This run uses the IHP SG13G2 PDK with a modified .lib file. The gates' delay, capacitance and power values were changed, so the results differ from those of the original IHP SG13G2. The other PDK files (.lef, .gds, wire RC) are unchanged.

### config.mk
export PLATFORM = ihp-sg13g2
export DESIGN_NAME = alarm_trigger_ctrl
export DESIGN_NICKNAME = d
export VERILOG_FILES = /design/src/rtl/alarm_trigger_ctrl.sv
export SDC_FILE = /design/constraint.sdc
export NUM_CORES = 1
export LEC_CHECK = 0
export BUFFER_PORTS_ARGS = -buffer_cell sg13g2_buf_2
export CAP_MARGIN = 0
export CELL_PAD_IN_SITES_DETAIL_PLACEMENT = 0
export CELL_PAD_IN_SITES_GLOBAL_PLACEMENT = 1
export CORE_ASPECT_RATIO = 0.7
export CORE_MARGIN = 20
export CORE_UTILIZATION = 42
export CTS_BUF_LIST = sg13g2_buf_8
export DETAILED_ROUTE_END_ITERATION = 7
export LIB_FILES = /design/modified/sg13g2_stdcell_typ_1p20V_25C.lib
export PLACE_DENSITY_LB_ADDON = 0.2
export SLEW_MARGIN = 20
export SYNTH_ARGS = -nofsm -noshare
export SYNTH_HDL_FRONTEND = slang
export SYNTH_SLANG_ARGS = --single-unit
### constraint.sdc
create_clock -name I_CLK -period 1.26 [get_ports I_CLK]
set_input_delay 0.315 -clock I_CLK [delete_from_list [all_inputs] [get_ports I_CLK]]
set_output_delay 0.315 -clock I_CLK [all_outputs]
set_load 0.005 [all_outputs]
### src/rtl/alarm_trigger_ctrl.sv
// -----------------------------------------------------------------------------
// alarm_trigger_ctrl
// Upstream control stage for alarm_clock. Holds the user-set alarm time,
// compares it against the running time-of-day and sequences ring / snooze.
//
// Optional feature macro: ALARM_SNOOZE_EN
//   defined   : snooze pulse moves RING -> SNOOZE for SNOOZE_SECS seconds.
//   undefined : snooze input ignored, SNOOZE state and snz_cnt not built.
//
// Ports:
//   I_CLK          system clock
//   Rst            asynchronous active-low reset
//   sec_tick       1 Hz one-cycle strobe from the time base
//   cur_hour/min/sec  running time-of-day (binary)
//   set_en         alarm-set mode level; inc_hour / inc_min are step pulses
//   alarm_on       arm switch level
//   stop, snooze   one-cycle user pulses
//   alarm_hour/min stored alarm time (registered)
//   count_light    ring pattern phase (registered)
//   count_light1   ring status 0 idle / 1 ringing / 2 snoozing (registered)
//   ringing        high while in RING (registered)
// -----------------------------------------------------------------------------
module alarm_trigger_ctrl #(
    parameter int RING_SECS   = 30,
    parameter int SNOOZE_SECS = 300
) (
    input  logic       I_CLK,
    input  logic       Rst,
    input  logic       sec_tick,
    input  logic [4:0] cur_hour,
    input  logic [5:0] cur_min,
    input  logic [5:0] cur_sec,
    input  logic       set_en,
    input  logic       inc_hour,
    input  logic       inc_min,
    input  logic       alarm_on,
    input  logic       stop,
    input  logic       snooze,
    output logic [4:0] alarm_hour,
    output logic [5:0] alarm_min,
    output logic [1:0] count_light,
    output logic [1:0] count_light1,
    output logic       ringing
);

    typedef enum logic [1:0] {
        ST_IDLE   = 2'd0,
        ST_RING   = 2'd1,
        ST_SNOOZE = 2'd2
    } state_t;

    localparam logic [7:0] RING_LAST = 8'(RING_SECS - 1);

    // Elaboration-time range check on the configuration parameters.
    generate
        if (RING_SECS < 2 || RING_SECS > 255 || SNOOZE_SECS < 2 || SNOOZE_SECS > 1023) begin : g_bad_params
            $error("alarm_trigger_ctrl: RING_SECS or SNOOZE_SECS out of range");
        end
    endgenerate

    state_t     state_r;
    logic [7:0] ring_cnt_r;
    logic       match_s;
    logic       abort_s;
    logic       snooze_s;

`ifdef ALARM_SNOOZE_EN
    localparam logic [9:0] SNZ_LAST = 10'(SNOOZE_SECS - 1);
    logic [9:0] snz_cnt_r;
    assign snooze_s = snooze;
`else
    // Snooze is not built; the input is kept on the port list but sunk here.
    logic unused_snooze_s;
    assign unused_snooze_s = snooze;
    assign snooze_s        = 1'b0;
`endif

    // Alarm match and the common "silence now" condition.
    always_comb begin
        match_s = sec_tick && alarm_on && !set_en && (cur_sec == 6'd0) &&
                  (cur_hour == alarm_hour) && (cur_min == alarm_min);
        abort_s = stop || !alarm_on || set_en;
    end

    // Alarm time registers: independent wrapping hour and minute steppers.
    always_ff @(posedge I_CLK or negedge Rst) begin
        if (!Rst) begin
            alarm_hour <= 5'd7;
            alarm_min  <= 6'd0;
        end else if (set_en) begin
            if (inc_hour) begin
                alarm_hour <= (alarm_hour == 5'd23) ? 5'd0 : alarm_hour + 5'd1;
            end
            if (inc_min) begin
                alarm_min <= (alarm_min == 6'd59) ? 6'd0 : alarm_min + 6'd1;
            end
        end
    end

    // Ring/snooze FSM with registered status outputs and duration counters.
    always_ff @(posedge I_CLK or negedge Rst) begin
        if (!Rst) begin
            state_r      <= ST_IDLE;
            ring_cnt_r   <= 8'd0;
            count_light  <= 2'd0;
            count_light1 <= 2'd0;
            ringing      <= 1'b0;
`ifdef ALARM_SNOOZE_EN
            snz_cnt_r    <= 10'd0;
`endif
        end else begin
            case (state_r)
                ST_IDLE: begin
                    // A stop in the match cycle suppresses the trigger.
                    if (match_s && !stop) begin
                        state_r      <= ST_RING;
                        ring_cnt_r   <= 8'd0;
                        count_light  <= 2'd0;
                        count_light1 <= 2'd1;
                        ringing      <= 1'b1;
                    end else begin
                        count_light  <= 2'd0;
                        count_light1 <= 2'd0;
                        ringing      <= 1'b0;
                    end
                end
                ST_RING: begin
                    if (abort_s) begin
                        state_r      <= ST_IDLE;
                        count_light  <= 2'd0;
                        count_light1 <= 2'd0;
                        ringing      <= 1'b0;
                    end else if (snooze_s) begin
                        state_r      <= ST_SNOOZE;
                        count_light  <= 2'd0;
                        count_light1 <= 2'd2;
                        ringing      <= 1'b0;
`ifdef ALARM_SNOOZE_EN
                        snz_cnt_r    <= 10'd0;
`endif
                    end else if (sec_tick) begin
                        if (ring_cnt_r == RING_LAST) begin
                            state_r      <= ST_IDLE;
                            count_light  <= 2'd0;
                            count_light1 <= 2'd0;
                            ringing      <= 1'b0;
                        end else begin
                            count_light <= count_light + 2'd1;
                            if (ring_cnt_r != 8'hFF) begin
                                ring_cnt_r <= ring_cnt_r + 8'd1;
                            end
                        end
                    end
                end
`ifdef ALARM_SNOOZE_EN
                ST_SNOOZE: begin
                    count_light <= 2'd0;
                    if (abort_s) begin
                        state_r      <= ST_IDLE;
                        count_light1 <= 2'd0;
                        ringing      <= 1'b0;
                    end else if (sec_tick) begin
                        if (snz_cnt_r == SNZ_LAST) begin
                            state_r      <= ST_RING;
                            ring_cnt_r   <= 8'd0;
                            count_light1 <= 2'd1;
                            ringing      <= 1'b1;
                        end else if (snz_cnt_r != 10'h3FF) begin
                            snz_cnt_r <= snz_cnt_r + 10'd1;
                        end
                    end
                end
`endif
                default: begin
                    state_r      <= ST_IDLE;
                    count_light  <= 2'd0;
                    count_light1 <= 2'd0;
                    ringing      <= 1'b0;
                end
            endcase
        end
    end

endmodule

### ihp-sg13g2_excerpts/config.mk
# Some lines of ihp-sg13g2/config.mk
# A value set with ?= is a default, which the design's own settings replace.
export DONT_USE_CELLS += \
sg13g2_lgcp_1 \
sg13g2_sighold \
sg13g2_slgcp_1 \
sg13g2_dfrbp_2
export MIN_ROUTING_LAYER    ?= Metal2
export MAX_ROUTING_LAYER    ?= Metal5
### ihp-sg13g2_excerpts/tech.lef
# Some lines of ihp-sg13g2/lef/sg13g2_tech.lef
LAYER Metal1
  TYPE ROUTING ;
  DIRECTION HORIZONTAL ;
  PITCH 0.42 ;
  WIDTH 0.16 ;
END Metal1
LAYER Metal2
  TYPE ROUTING ;
  DIRECTION VERTICAL ;
  PITCH 0.48 ;
  WIDTH 0.20 ;
END Metal2
LAYER Metal3
  TYPE ROUTING ;
  DIRECTION HORIZONTAL ;
  PITCH 0.42 ;
  WIDTH 0.20 ;
END Metal3
LAYER Metal4
  TYPE ROUTING ;
  DIRECTION VERTICAL ;
  PITCH 0.48 ;
  WIDTH 0.20 ;
END Metal4
LAYER Metal5
  TYPE ROUTING ;
  DIRECTION HORIZONTAL ;
  PITCH 0.42 ;
  WIDTH 0.20 ;
END Metal5
# Some lines of ihp-sg13g2/lef/sg13g2_stdcell.lef
SITE CoreSite
  CLASS CORE ;
  SIZE 0.48 BY 3.78 ;
END CoreSite
### ihp-sg13g2_excerpts/setRC.tcl
# Some lines of ihp-sg13g2/setRC.tcl
# kohm/um and pF/um, for estimates until the routed wires are extracted.
set_layer_rc -layer Metal2 -resistance 2.53519E-03 -capacitance 1.69121E-04
set_layer_rc -layer Metal3 -resistance 1.54329E-03 -capacitance 1.82832E-04
set_layer_rc -layer Metal4 -resistance 6.31424E-04 -capacitance 1.66454E-04
set_layer_rc -layer Metal5 -resistance 6.84051E-04 -capacitance 8.57431E-05
set_wire_rc -signal -resistance 2.07259E-03 -capacitance 1.73072E-04
set_wire_rc -clock -resistance 2.48603E-03 -capacitance 1.44812E-04
### ihp-sg13g2_excerpts/modified/cells.lib
/* modified .lib: these are not the original PDK's values */
/* Excerpt of the modified library that the flow read. Cells: for some kinds of gate, the type with
   the most total area after synthesis (run 1). Some cells of the worst setup path after layout (run
   1) are included. Some of that path's arcs have their delay table, with only the index points near
   the path's slews and loads. Of an arc's conditions, only those that set its delay on the path are
   kept. The other tables are samples, cut to their first index points. Other cells, attributes and
   tables are omitted. */
/* /design/modified/sg13g2_stdcell_typ_1p20V_25C.lib (modified) */
library (sg13g2_stdcell_typ_1p20V_25C) {
  delay_model : table_lookup;
  capacitive_load_unit (1,pf);
  leakage_power_unit : "1pW";
  time_unit : "1ns";
  voltage_unit : "1V";
  input_threshold_pct_fall : 50;
  input_threshold_pct_rise : 50;
  nom_voltage : 1.2;
  output_threshold_pct_fall : 50;
  output_threshold_pct_rise : 50;
  slew_lower_threshold_pct_fall : 20;
  slew_lower_threshold_pct_rise : 20;
  slew_upper_threshold_pct_fall : 80;
  slew_upper_threshold_pct_rise : 80;
  power_lut_template (POWER_7x7ds1) {
    variable_1 : input_transition_time;
    variable_2 : total_output_net_capacitance;
  }
  lu_table_template (TIMING_DELAY_7x7ds1) {
    variable_1 : input_net_transition;
    variable_2 : total_output_net_capacitance;
  }
  power_lut_template (passive_POWER_7x1ds1) {
    variable_1 : input_transition_time;
  }
  cell (sg13g2_a21o_2) {
    area : 14.5152;
    pin (X) {
      direction : "output";
      function : "((A1*A2)+B1)";
      timing () {
        related_pin : "A2";
        timing_sense : positive_unate;
        timing_type : combinational;
        when : "!B1";
        cell_rise (TIMING_DELAY_7x7ds1) {
          index_1 ("0.0186, 0.0966");
          index_2 ("0.001, 0.0468");
          values ( \
            "0.0918762, 0.170764", \
            "0.126639, 0.206138" \
          );
        }
      }
    }
    pin (A1) {
      direction : "input";
      capacitance : 0.00292772;
    }
    pin (A2) {
      direction : "input";
      capacitance : 0.0029213;
    }
    pin (B1) {
      direction : "input";
      capacitance : 0.00277602;
    }
  }
  cell (sg13g2_a22oi_1) {
    area : 10.8486;
    cell_leakage_power : 279.119;
    pin (Y) {
      direction : "output";
      function : "!((A1*A2)+(B1*B2))";
    }
    pin (A1) {
      direction : "input";
      capacitance : 0.00313465;
    }
    pin (A2) {
      direction : "input";
      capacitance : 0.00312665;
    }
    pin (B1) {
      direction : "input";
      capacitance : 0.00306825;
    }
    pin (B2) {
      direction : "input";
      capacitance : 0.00304554;
    }
  }
  cell (sg13g2_and3_1) {
    area : 12.7008;
    cell_leakage_power : 224.393;
    pin (X) {
      direction : "output";
      function : "(A*B*C)";
      timing () {
        related_pin : "A";
        timing_sense : positive_unate;
        timing_type : combinational;
        cell_rise (TIMING_DELAY_7x7ds1) {
          index_1 ("0.0186, 0.0966");
          index_2 ("0.001, 0.0234");
          values ( \
            "0.0773143, 0.142337", \
            "0.104662, 0.170123" \
          );
        }
      }
    }
    pin (A) {
      direction : "input";
      capacitance : 0.00268786;
    }
    pin (B) {
      direction : "input";
      capacitance : 0.00266527;
    }
    pin (C) {
      direction : "input";
      capacitance : 0.00267383;
    }
  }
  cell (sg13g2_buf_2) {
    area : 9.072;
    pin (X) {
      direction : "output";
      function : "A";
      timing () {
        related_pin : "A";
        timing_sense : positive_unate;
        timing_type : combinational;
        cell_fall (TIMING_DELAY_7x7ds1) {
          index_1 ("0.0186, 0.0966");
          index_2 ("0.001, 0.0468");
          values ( \
            "0.0439543, 0.088249", \
            "0.0700767, 0.115307" \
          );
        }
      }
    }
    pin (A) {
      direction : "input";
      capacitance : 0.00259307;
    }
  }
  cell (sg13g2_buf_8) {
    area : 23.5872;
    cell_leakage_power : 1115.23;
    pin (X) {
      direction : "output";
      function : "A";
    }
    pin (A) {
      direction : "input";
      capacitance : 0.00848012;
    }
  }
  cell (sg13g2_dfrbpq_1) {
    area : 48.9888;
    cell_leakage_power : 536.042;
    pin (Q) {
      direction : "output";
      function : "IQ";
      timing () {
        related_pin : "CLK";
        timing_sense : non_unate;
        timing_type : rising_edge;
        cell_rise (TIMING_DELAY_7x7ds1) {
          index_1 ("0.0186, 0.0966");
          index_2 ("0.001, 0.0234");
          values ( \
            "0.162564, 0.230418", \
            "0.201638, 0.27009" \
          );
        }
      }
    }
    pin (CLK) {
      direction : "input";
      capacitance : 0.00279738;
      internal_power () {
        rise_power (passive_POWER_7x1ds1) {
          index_1 ("0.0186, 0.0966, 0.174");
          values ( \
            "0.00883744, 0.0085284, 0.00854952" \
          );
        }
      }
    }
    pin (D) {
      direction : "input";
      capacitance : 0.00143382;
    }
    pin (RESET_B) {
      direction : "input";
      capacitance : 0.00513753;
    }
    ff (IQ,IQN) {
      clear : "RESET_B'";
      clocked_on : "CLK";
      next_state : "D";
    }
  }
  cell (sg13g2_inv_1) {
    area : 5.4432;
    cell_leakage_power : 123.486;
    pin (Y) {
      direction : "output";
      function : "!(A)";
      timing () {
        related_pin : "A";
        timing_sense : negative_unate;
        timing_type : combinational;
        cell_rise (TIMING_DELAY_7x7ds1) {
          index_1 ("0.0186, 0.0966");
          index_2 ("0.001, 0.0234, 0.039");
          values ( \
            "0.0135727, 0.056032, 0.0845704", \
            "0.02629, 0.0840701, 0.113746" \
          );
        }
      }
    }
    pin (A) {
      direction : "input";
      capacitance : 0.00349829;
    }
  }
  cell (sg13g2_mux2_1) {
    area : 18.144;
    cell_leakage_power : 463.117;
    pin (X) {
      direction : "output";
      function : "(!S*A0)+(S*A1)";
      timing () {
        related_pin : "A0";
        timing_sense : positive_unate;
        timing_type : combinational;
        cell_rise (TIMING_DELAY_7x7ds1) {
          index_1 ("0.0186, 0.0966, 0.174");
          index_2 ("0.001, 0.0234, 0.039");
          values ( \
            "0.068431, 0.1296, 0.168049", \
            "0.0991918, 0.160649, 0.199182", \
            "0.120124, 0.182355, 0.221012" \
          );
        }
      }
    }
    pin (A0) {
      direction : "input";
      capacitance : 0.00236347;
    }
    pin (A1) {
      direction : "input";
      capacitance : 0.00245192;
    }
    pin (S) {
      direction : "input";
      capacitance : 0.00429276;
    }
  }
  cell (sg13g2_nand2_1) {
    area : 7.2576;
    cell_leakage_power : 149.492;
    pin (Y) {
      direction : "output";
      function : "!(A*B)";
    }
    pin (A) {
      direction : "input";
      capacitance : 0.00256848;
    }
    pin (B) {
      direction : "input";
      capacitance : 0.00265053;
    }
  }
  cell (sg13g2_nand4_1) {
    area : 10.8864;
    pin (Y) {
      direction : "output";
      function : "!(A*B*C*D)";
      timing () {
        related_pin : "D";
        timing_sense : negative_unate;
        timing_type : combinational;
        cell_fall (TIMING_DELAY_7x7ds1) {
          index_1 ("0.0186, 0.0966");
          index_2 ("0.001, 0.0234");
          values ( \
            "0.0862746, 0.271326", \
            "0.113146, 0.301584" \
          );
        }
      }
    }
    pin (A) {
      direction : "input";
      capacitance : 0.00255522;
    }
    pin (B) {
      direction : "input";
      capacitance : 0.0026792;
    }
    pin (C) {
      direction : "input";
      capacitance : 0.00269587;
    }
    pin (D) {
      direction : "input";
      capacitance : 0.00266941;
    }
  }
  cell (sg13g2_nor2_1) {
    area : 7.2576;
    cell_leakage_power : 84.582;
    pin (Y) {
      direction : "output";
      function : "!(A+B)";
    }
    pin (A) {
      direction : "input";
      capacitance : 0.00261498;
    }
    pin (B) {
      direction : "input";
      capacitance : 0.00251039;
    }
  }
  cell (sg13g2_nor4_1) {
    area : 10.8864;
    pin (Y) {
      direction : "output";
      function : "!(A+B+C+D)";
      timing () {
        related_pin : "A";
        timing_sense : negative_unate;
        timing_type : combinational;
        cell_rise (TIMING_DELAY_7x7ds1) {
          index_1 ("0.0186, 0.0966, 0.174");
          index_2 ("0.001, 0.0234");
          values ( \
            "0.0857438, 0.283125", \
            "0.104459, 0.302418", \
            "0.116929, 0.316707" \
          );
        }
      }
    }
    pin (A) {
      direction : "input";
      capacitance : 0.0025686;
    }
    pin (B) {
      direction : "input";
      capacitance : 0.00258258;
    }
    pin (C) {
      direction : "input";
      capacitance : 0.0025562;
    }
    pin (D) {
      direction : "input";
      capacitance : 0.00243603;
    }
  }
  cell (sg13g2_o21ai_1) {
    area : 9.072;
    cell_leakage_power : 205.157;
    pin (Y) {
      direction : "output";
      function : "!((A1+A2)*B1)";
      timing () {
        related_pin : "A2";
        timing_sense : negative_unate;
        timing_type : combinational;
        cell_fall (TIMING_DELAY_7x7ds1) {
          index_1 ("0.0186, 0.0966, 0.174");
          index_2 ("0.001, 0.0234, 0.039");
          values ( \
            "0.0290986, 0.098918, 0.146416", \
            "0.0462985, 0.124868, 0.17298", \
            "0.0557008, 0.146262, 0.196655" \
          );
        }
      }
      internal_power () {
        related_pin : "B1";
        rise_power (POWER_7x7ds1) {
          index_1 ("0.0186, 0.0966, 0.174");
          index_2 ("0.001, 0.0234");
          values ( \
            "0.0009839, 0.00128227", \
            "0.000894797, 0.00114514", \
            "0.000980941, 0.0010611" \
          );
        }
      }
    }
    pin (A1) {
      direction : "input";
      capacitance : 0.00350641;
    }
    pin (A2) {
      direction : "input";
      capacitance : 0.00347422;
    }
    pin (B1) {
      direction : "input";
      capacitance : 0.00333802;
    }
  }
  cell (sg13g2_or2_1) {
    area : 9.072;
    cell_leakage_power : 151.661;
    pin (X) {
      direction : "output";
      function : "(A+B)";
      timing () {
        related_pin : "A";
        timing_sense : positive_unate;
        timing_type : combinational;
        cell_rise (TIMING_DELAY_7x7ds1) {
          index_1 ("0.0186, 0.0966");
          index_2 ("0.001, 0.0234, 0.039");
          values ( \
            "0.0501664, 0.108883, 0.147539", \
            "0.0832421, 0.142425, 0.181127" \
          );
        }
      }
    }
    pin (A) {
      direction : "input";
      capacitance : 0.00222187;
    }
    pin (B) {
      direction : "input";
      capacitance : 0.00206741;
    }
  }
  cell (sg13g2_tielo) {
    area : 7.2576;
    cell_leakage_power : 61.8974;
    pin (L_LO) {
      direction : "output";
      function : "0";
    }
  }
  cell (sg13g2_xnor2_1) {
    area : 14.5152;
    cell_leakage_power : 212.296;
    pin (Y) {
      direction : "output";
      function : "!(A^B)";
      timing () {
        related_pin : "A";
        timing_sense : non_unate;
        timing_type : combinational;
        cell_rise (TIMING_DELAY_7x7ds1) {
          index_1 ("0.0186, 0.0966");
          index_2 ("0.001, 0.0234");
          values ( \
            "0.042429, 0.145404", \
            "0.0639115, 0.170495" \
          );
        }
      }
      internal_power () {
        related_pin : "B";
        rise_power (POWER_7x7ds1) {
          index_1 ("0.0186, 0.0966, 0.174");
          index_2 ("0.001, 0.0234, 0.039");
          values ( \
            "0.00731829, 0.00728787, 0.00712184", \
            "0.00700807, 0.00715311, 0.00711787", \
            "0.00701321, 0.00716594, 0.00711534" \
          );
        }
      }
    }
    pin (A) {
      direction : "input";
      capacitance : 0.00517205;
    }
    pin (B) {
      direction : "input";
      capacitance : 0.00468125;
    }
  }
}
The following results are with the modified .lib, not the original.
# == The excerpt's cells in the synthesized netlist (run 1) ==
# synth_cells_by_type
lib_cell,n,total_area_um2
dfrbpq_1,23,1126.7
xnor2_1,12,174.2
o21ai_1,13,117.9
nand2_1,12,87.1
nor2_1,12,87.1
inv_1,14,76.2
a22oi_1,7,75.9
nand4_1,6,65.3
mux2_1,3,54.4
and3_1,3,38.1
nor4_1,3,32.7
buf_8,1,23.6
or2_1,2,18.1
a21o_2,1,14.5
tielo,1,7.3
types not in the excerpt (15),37,390.1
all cells,150,2389.3

# == Slew, load and delay along the final worst setup path (run 1) ==
# Extracted parasitics: loads include the wires, and delays are computed at the effective capacitance, not at the whole load.
# layout_launch
kind,input-to-reg
input_arrival_ns,0.3150
# layout_path_arcs
lib_cell,pins,edge_in_out,wire_delay_in_ns,input_transition_ns,fanout,output_load_pF,arc_delay_ns,t_out_ns
buf_2,A->X,fall->fall,0.0000,0.0001,1,0.0058,0.0424,0.3574
nor4_1,A->Y,fall->rise,0.0001,0.0156,1,0.0031,0.1038,0.4612
nand4_1,D->Y,rise->fall,0.0000,0.0853,1,0.0067,0.1572,0.6185
nor4_1,C->Y,fall->rise,0.0001,0.1171,1,0.0034,0.1146,0.7332
buf_1,A->X,rise->rise,0.0000,0.0926,3,0.0141,0.0863,0.8195
a21o_2,A2->X,rise->rise,0.0001,0.0479,6,0.0390,0.1699,0.9896
o21ai_1,A2->Y,rise->fall,0.0004,0.0962,1,0.0033,0.0542,1.0442
# layout_path_end
arrival_ns,1.0442
required_ns,1.2363
slack_ns,0.1921

The following results are with the modified .lib, not the original.
==> results.cfg, run 1 <==
[status]
status = complete, no violations

[synthesis]
ys_seq_area_frac = 0.472
synthesis.nets = 176
ys_warn_count = 1
syn_area_per_cell_um2 = 15.9
synth_ff_type = dfrbpq_1
synthTopCellsByArea = dfrbpq_1 47%, xnor2_1 7.3%, o21ai_1 4.9%
syn_area_um2 = 2390
yosysTopAreaCellShare = 0.472
synth_largest_area_cell = dfrbpq_1
ys_ff_latch = 23
synthDistinctLibCells = 30
syn_inst = 150
synth_most_common_cell = dfrbpq_1
yosys-top-cells-count = 23 x dfrbpq_1, 14 x inv_1, 13 x o21ai_1

[sta]
worst_pin_slew_ps = 174
postLayoutSetupSlackWorst_ps = 192
fmax_mhz = 936
timing_hold_violations_final = 0
min_period_ps = 1070
whs_ps = 305
slew_violations = 0
setup_viol = 0
setup_tns_ps = 0
fin_skew_ps = 1.25
drv_fanout = 0
rsz0062_at_grt = false
slew_headroom = 0.931
post-route-period-util = 0.848

[detailed_routing]
drc = 0
wl_per_cell_um = 24.6
wl_mm = 4.90
vias_per_cell = 5.75
postRouteAntennaNets = 0
dr.pass1.iters = 4
vias = 1144
drt_iter0_markers = 25

[clocking]
htree_levels = 2
cts_buffers = 5
clock_path_buffers = 2
cts_tree = done
cts.sinks = 23
post-cts-setup-buffers = 0
post_cts_resized = 0
cts-root-buf = buf_8
clock_latency_ps = 100
holdBufCountCts = 0
clk_pin_slew_ps = 20

[floorplan]
num_rows = 15
io_pins = 42
initial_core_util = 0.470
die-area_um2 = 13400
die_h_um = 103
taps = 0
core_area_um2 = 5090
die_w_um = 130

[critical_path]
worst-setup-path-type = in -> reg
crit_family = simple AND/OR/NAND/NOR gates
critPathLaunchType = input port
critPathBufInv = 2
crit_chain = buf_2 -> nor4_1 -> nand4_1 -> nor4_1 -> buf_1 -> a21o_2 -> o21ai_1
worstPathMaxFanout = 6
cpMaxStageDelayCell = a21o_2
worstSetupPathDepth = 7
arrival_ps = 1040
reg2regPathDepth = 6
required_ps = 1240
slowest_delay_ps = 170
cpMostUsedCell = nor4_1
end_kind = register

[global_route]
grt_pass1_wl_mm = 7.87
grt_pass1_vias = 1249
grt.total_usage = 0.0531
overflow = 0
antenna_found_initial = 0
grt_max_degree = 9

[pwr]
power_density_nw_per_um2 = 649
ir_worst_vdd_uv = 7470
p_leak_nw = 174

[worst_hold_path]
hold_class = reg -> reg
whs_path_depth = 1

[placement]
gp_congestion = 0.552
place_ws_ps = 74.1
hpwl_mm = 4.04
io_buffers = 39

[cells_and_area]
fillers = 291
diodes = 0
finalNetCount = 226
multi_input_area_um2 = 1130
seqCellArea_um2 = 1130
drive_gt1_frac = 0.251
area_delta_synth_final_pct = 20.6

[flow_run]
maxCapViolations = 0
[cells by family (layout without fill, tap and decap cells)]
logic type / Yosys count / count (layout) / share of synthesized area
buffers and inverters: 18 / 67 / 0.0509
AOI/OAI and AO/OA: 28 / 28 / 0.119
xor gates and xnor gates: 15 / 15 / 0.0911
and+or+nand+nor: 62 / 62 / 0.241
DFF: 23 / 23 / 0.472
muxes: 3 / 3 / 0.0228
other: 1 / 1 / 0.00304
[final timing paths]
check,slack [ps],startpoint,to
max,190,cur_sec[1],ring_cnt_r[2]
min,310,alarm_min[1],alarm_min[1]
max reg2reg,220,alarm_min[4],ring_cnt_r[2]
min reg2reg,310,alarm_min[1],alarm_min[1]
max in group asynchronous,640,Rst,ringing
min in group asynchronous,410,Rst,alarm_min[3]
[report_power, final]
part / switching (mW) / internal [mW]
registers: 0.129 / 0.948
clock network: 0.183 / 0.230
logic: 0.181 / 0.198
[area by class of cell]
type,count,share of cell area
multi-input combinational,108,0.394
timing repair buffer,47,0.144
inverter,14,0.0264
tie,1,0.00252
sequential,23,0.391
clock inverter,1,0.00189
clock buffer,5,0.0409
[state kept, by name, indices dropped and copies added, names as in the netlist]
signal and count:
alarm_hour 5, alarm_min 6, count_light 2, ring_cnt_r 8
ringing 1, state_r 1
[through the flow]
stage,power [mW],area [um2],cells,util
finish,1.87,2880,199,0.566
detailed placement,1.47,2760,193,0.542
floorplan,1.26,2390,150,-
global route,1.99,2880,199,0.566
global placement,1.46,2760,193,0.542
CTS,1.90,2880,199,0.566
[cell usage in the layout (no fill, tap or decap), drive strengths merged, types with 4 or more instances in the layout]
cell type  count
o21ai         13
nand2         12
a22oi          7
dfrbpq        23
nor2          13
buf           52
nand3          5
nor4           4
inv           15
nor3           9
a21oi          5
xnor2         12
nand4          6
[per-layer routing]
metal | global-route usage | part of all wire | wire (um)
Metal5 | 0 | 0 | 0
Metal4 | 0 | 0.0047 | 23
Metal3 | 0.0945 | 0.49 | 2420
Metal2 | 0.121 | 0.50 | 2460
Power figures use the tool's default switching activity.
==> run 2, diff against run 1 <==
==> constraint.sdc (replaced) <==
create_clock -name I_CLK -period 1 [get_ports I_CLK]
set_input_delay 0.25 -clock I_CLK [delete_from_list [all_inputs] [get_ports I_CLK]]
set_output_delay 0.25 -clock I_CLK [all_outputs]
set_load 0.005 [all_outputs]
The following results are with the modified .lib, not the original.
==> run 2 against run 1 <==
First-iteration DRC count rose by 140%. Global-route usage rose by 0.26 points. Final cell count rose by 13%. Clock skew barely moved. Largest power group unchanged. Combinational power rose by 69%. Sequential share of layout area fell by 2.3 points. Core utilization rose by 4.5 points.
==> results.cfg, run 2 (same netlist as run 1, synthesis figures left out) <==
[status]
status = complete, no violations

[sta]
fin_skew_ps = 1.11
slew_violations = 0
setup_tns_ps = 0
slew_headroom = 0.932
fmax_mhz = 1030
worst_pin_slew_ps = 170
min_period_ps = 972
timing_hold_violations_final = 0
post-route-period-util = 0.972
setup_viol = 0
rsz0062_at_grt = true
drv_fanout = 0

[cells_and_area]
drive_gt1_frac = 0.277
area_delta_synth_final_pct = 30.1
top_register = ring_cnt_r
layoutNonFillerInstCount = 224
diodes = 0
largest_reg_flops = 8
layout_common_cells = 40 x buf_2, 32 x buf_1, 15 x inv_1, 14 x dfrbpq_1, 13 x o21ai_1
finalNetCount = 251
reg_top3 = ring_cnt_r x8, alarm_min x6, alarm_hour x5
layout_commonest_cell = buf_2
finish.utilization = 0.611

[floorplan]
die_w_um = 130
initial_core_util = 0.470
taps = 0
die-area_um2 = 13400
num_rows = 15
die_h_um = 103
core_area_um2 = 5090
io_pins = 42

[detailed_routing]
wl_metal2_mm = 2.72
drc = 0
wl_mm = 5.28
postRouteAntennaNets = 0
dr.pass1.iters = 4
wl_metal3_mm = 2.52
wl_metal4_um = 35
vias_per_cell = 5.63
vias = 1262
drt_iter0_markers = 59
wl_per_cell_um = 23.6

[clocking]
cts_tree = done
clock_latency_ps = 100
clock_path_buffers = 2
cts-root-buf = buf_8
cts_buffers = 5
cts.sinks = 23
htree_levels = 2
clk_pin_slew_ps = 20

[placement]
gp_congestion = 0.554
io_buffers = 39
hpwl_mm = 4.36
dp_cells = 216

[pwr]
internal_power_mw = 1.80
ir_worst_vdd_uv = 22400
power.share.sequential = 0.525
power_density_nw_per_um2 = 791
p_sw_frac = 0.270
p_clk_frac = 0.215
p_switching_uw = 664
p_leak_nw = 163
combinationalPowerShare = 0.261

[critical_path]
worst-setup-path-type = in -> reg
critPathLaunchType = input port
worstPathMaxFanout = 6
arrival_ps = 950
required_ps = 980
end_kind = register

[global_route]
grt_pass1_vias = 1316
overflow = 0
antenna_found_initial = 0
grt.total_usage = 0.0557
grt_max_degree = 9
grt_pass1_wl_mm = 8.32

[worst_hold_path]
hold_class = reg -> reg

[flow_run]
maxCapViolations = 0
## run 2: metrics by stage
| step | setup slack, ps | instance area (um2) | hold slack, ps | power, mW |
|---|---|---|---|---|
| CTS | 2.67 | 3080 | 308 | 2.47 |
| global route | -15.4 | 3110 | 318 | 2.60 |
| global placement | -91.6 | 2940 | 296 | 1.89 |
| floorplan | -10.5 | 2400 | 279 | 1.59 |
| finish | 27.8 | 3110 | 304 | 2.46 |
| detailed placement | -129 | 2940 | 306 | 1.92 |
## run 2: path summary, 6_finish.rpt
kind	start	to	slack, ps	depth (start not counted)
worst min-delay path	ring_cnt_r[2]	ring_cnt_r[2]	300	2
worst max-delay path	cur_sec[1]	ring_cnt_r[2]	30	6
worst min register to register	ring_cnt_r[2]	ring_cnt_r[2]	300	2
worst max register to register	ring_cnt_r[4]	ring_cnt_r[4]	30	6
max in group asynchronous	Rst	count_light[1]	450	2
min in group asynchronous	Rst	alarm_min[0]	330	1
## run 2: worst max-delay path, cell delays in order
cell and delay (ps):
buf_2 40, nor4_2 100, nand4_1 140, nor4_2 160
a21o_2 200, o21ai_1 60
## run 2: layer usage
layer,global-route usage,part of all wire
Metal2,0.135,0.52
Metal3,0.0930,0.48
Metal5,0,0
Metal4,0,0.0066
## run 2: power groups by stage
stage / sequential [mW] / clock (mW) / combinational [mW]
global route: 1.30 / 0.575 / 0.723
detailed placement: 1.28 / 0 / 0.641
finish: 1.29 / 0.528 / 0.641
global placement: 1.28 / 0 / 0.615
floorplan: 1.34 / 0 / 0.242
CTS: 1.28 / 0.542 / 0.645
## run 2: final cells by class
class	instances	area, um2
multi-input combinational	108	1160
timing repair buffer	72	595
clock inverter	1	5.44
tie	1	7.26
inverter	14	76.2
clock buffer	5	118
fill	284	1980
sequential	23	1140
## run 2: timing repair
item / 4_1_cts / 5_1_grt
pin swaps: 4 / 9
endpoints found under the setup margin: 7 / 7
hold buffers: 0 / 0
setup buffers: 0 / 2
gates resized for setup: 5 / 6
==> run 3, diff against run 2 <==
--- a/config.mk
+++ b/config.mk
@@ -10,12 +10,14 @@
 export CELL_PAD_IN_SITES_DETAIL_PLACEMENT = 0
 export CELL_PAD_IN_SITES_GLOBAL_PLACEMENT = 1
 export CORE_ASPECT_RATIO = 0.7
-export CORE_MARGIN = 20
+export CORE_MARGIN = 24
 export CORE_UTILIZATION = 42
 export CTS_BUF_LIST = sg13g2_buf_8
 export DETAILED_ROUTE_END_ITERATION = 7
+export GPL_TIMING_DRIVEN = 0
 export LIB_FILES = /design/modified/sg13g2_stdcell_typ_1p20V_25C.lib
 export PLACE_DENSITY_LB_ADDON = 0.2
+export REMOVE_ABC_BUFFERS = 1
 export SLEW_MARGIN = 20
 export SYNTH_ARGS = -nofsm -noshare
 export SYNTH_HDL_FRONTEND = slang
The following results are with the modified .lib, not the original.
==> run 3 against run 2 <==
The run now ends with negative setup slack unresolved. Core utilization decreased by 2.5 points. Final area increased by 2.3%. Combinational power decreased by 3%. Sequential cell count unchanged. Setup slack lost 54 ps. Clock power about the same. Global-route usage down 0.56 points. Maximum frequency down 5.3%. Power is 2.2% higher. First-iteration DRC count decreased by 6.8%. Non-clock buffer count increased by 4. Count of clock-buffer cells in the layout stayed put.
==> results.cfg, run 3 (same netlist as run 1, synthesis figures left out) <==
[detailed_routing]
wl_metal3_mm = 2.50
wl_per_cell_um = 24.1
vias_per_cell = 5.68
wl_mm = 5.50
drt_iter0_markers = 55
drc = 0
dr.pass1.iters = 4
wl_metal2_mm = 2.93
wl_metal4_um = 73
postRouteAntennaNets = 0
vias = 1295

[sta]
post-route-period-util = 1.03
fin_skew_ps = 1.09
worst_pin_slew_ps = 174
fmax_mhz = 974
slew_headroom = 0.930
rsz0062_at_grt = true
timing_hold_violations_final = 0
setup_viol = 6
slew_violations = 0
drv_fanout = 0
min_period_ps = 1030
postLayoutSetupSlackWorst_ps = -26.4
whs_ps = 292

[pwr]
power.share.sequential = 0.543
power_density_nw_per_um2 = 791
internal_power_mw = 1.83
combinationalPowerShare = 0.248
p_leak_nw = 182
p_switching_uw = 680
p_sw_frac = 0.271
ir_worst_vdd_uv = 9230
p_clk_frac = 0.209

[cells_and_area]
reg_top3 = ring_cnt_r x8, alarm_min x6, alarm_hour x5
fillers = 308
layout_common_cells = 40 x buf_2, 34 x buf_1, 16 x dfrbpq_2, 14 x inv_1, 13 x o21ai_1
seqCellArea_um2 = 1160
multi_input_area_um2 = 1170
drive_gt1_frac = 0.320
top_register = ring_cnt_r
layout_commonest_cell = buf_2
finalNetCount = 255
diodes = 0
area_delta_synth_final_pct = 33.1
layoutNonFillerInstCount = 228
largest_reg_flops = 8

[floorplan]
die-area_um2 = 15400
die_h_um = 111
io_pins = 42
num_rows = 16
initial_core_util = 0.440
die_w_um = 138
core_area_um2 = 5430
taps = 0

[global_route]
use_metal4 = 0
grtUsagemetal2 = 0.125
top_usage_layer = Metal2
grt_max_degree = 9
antenna_found_initial = 0
grt_pass1_wl_mm = 8.52
grt_pass1_vias = 1327
grt.total_usage = 0.0500
grt_util_metal3 = 0.0806
overflow = 0

[placement]
hpwl_mm = 4.16
dp_cells = 193
io_buffers = 39
place_ws_ps = -207
gp_congestion = 0.580

[critical_path]
rr_startpoint = ring_cnt_r[5]
required_ps = 980
critPathLaunchType = register
worstReg2RegEnd = ring_cnt_r[7]
end_kind = register
cp-startpoint = ring_cnt_r[5]
endpoint = ring_cnt_r[7]
reg2regPathDepth = 12
reg2reg_slack_ps = -30
arrival_ps = 1010
worst-setup-path-type = reg -> reg
worstPathMaxFanout = 5

[status]
violations = negative setup slack
status = complete, but fails checks

[clocking]
clock_path_buffers = 2
cts.sinks = 23
cts-root-buf = buf_8
clock_latency_ps = 100
clk_pin_slew_ps = 20
htree_levels = 2
cts_buffers = 5
cts_tree = done
holdBufCountCts = 0

[worst_hold_path]
hold_class = reg -> reg

[flow_run]
maxCapViolations = 0
[run 3: cell count changes in the layout (fill, tap and decap cells not counted), sizes merged]
cell | previous run | this run
buf | 77 | 81
[run 3: area by class of cell]
type,count,area share
timing repair buffer,76,0.204
clock buffer,5,0.0371
inverter,14,0.0245
clock inverter,1,0.00171
sequential,23,0.363
tie,1,0.00228
multi-input combinational,108,0.367
[run 3: what timing repair did]
item                       4_1_cts  5_1_grt
gates cloned                     0        0
setup buffers                   14       16
setup endpoints to repair       10       10
gates resized for setup         23        3
pin swaps                       11        8
[run 3: worst min-delay path by stage]
stage                       start  slack [ps]  depth (start not counted)            end
finish               alarm_min[1]         290                          1   alarm_min[1]
global route         alarm_min[1]         300                          1   alarm_min[1]
CTS                 alarm_hour[1]         300                          1  alarm_hour[1]
detailed placement  alarm_hour[4]         300                          2  alarm_hour[4]
global placement    alarm_hour[0]         300                          1  alarm_hour[0]
floorplan           alarm_hour[0]         280                          1  alarm_hour[0]
[run 3: critical path, stage by stage, from the launching register on]
cell	delay, ps
dfrbpq_2	210
nand4_1	170
buf_1	80
buf_1	40
buf_1	40
buf_1	40
buf_1	50
buf_1	40
buf_1	50
nor2_1	40
nor3_1	30
a21oi_1	70
o21ai_1	30
[run 3: layer usage]
| layer | vias to the layer above | part of all wire |
|---|---|---|
| Metal1 | 694 | - |
| Metal2 | 583 | 0.53 |
| Metal3 | 18 | 0.45 |
| Metal4 | 0 | 0.013 |
| Metal5 | - | 0 |
[run 3: power groups by stage]
stage	sequential [mW]	clock, mW	combinational, mW
3_3_place_gp	1.37	0	0.459
6_report	1.37	0.526	0.623
5_1_grt	1.40	0.585	0.704
3_5_place_dp	1.36	0	0.501
4_1_cts	1.37	0.532	0.552
2_1_floorplan	1.34	0	0.240
[run 3: per-stage QoR]
step            util  power, mW  cell area (um2)  TNS (ps)
2_1_floorplan      -       1.58             2340     -71.9
4_1_cts        0.562       2.45             3050         0
3_5_place_dp   0.508       1.86             2760     -1740
6_report       0.586       2.51             3180     -50.3
3_3_place_gp   0.497       1.83             2700     -2270
5_1_grt        0.586       2.68             3180      -574
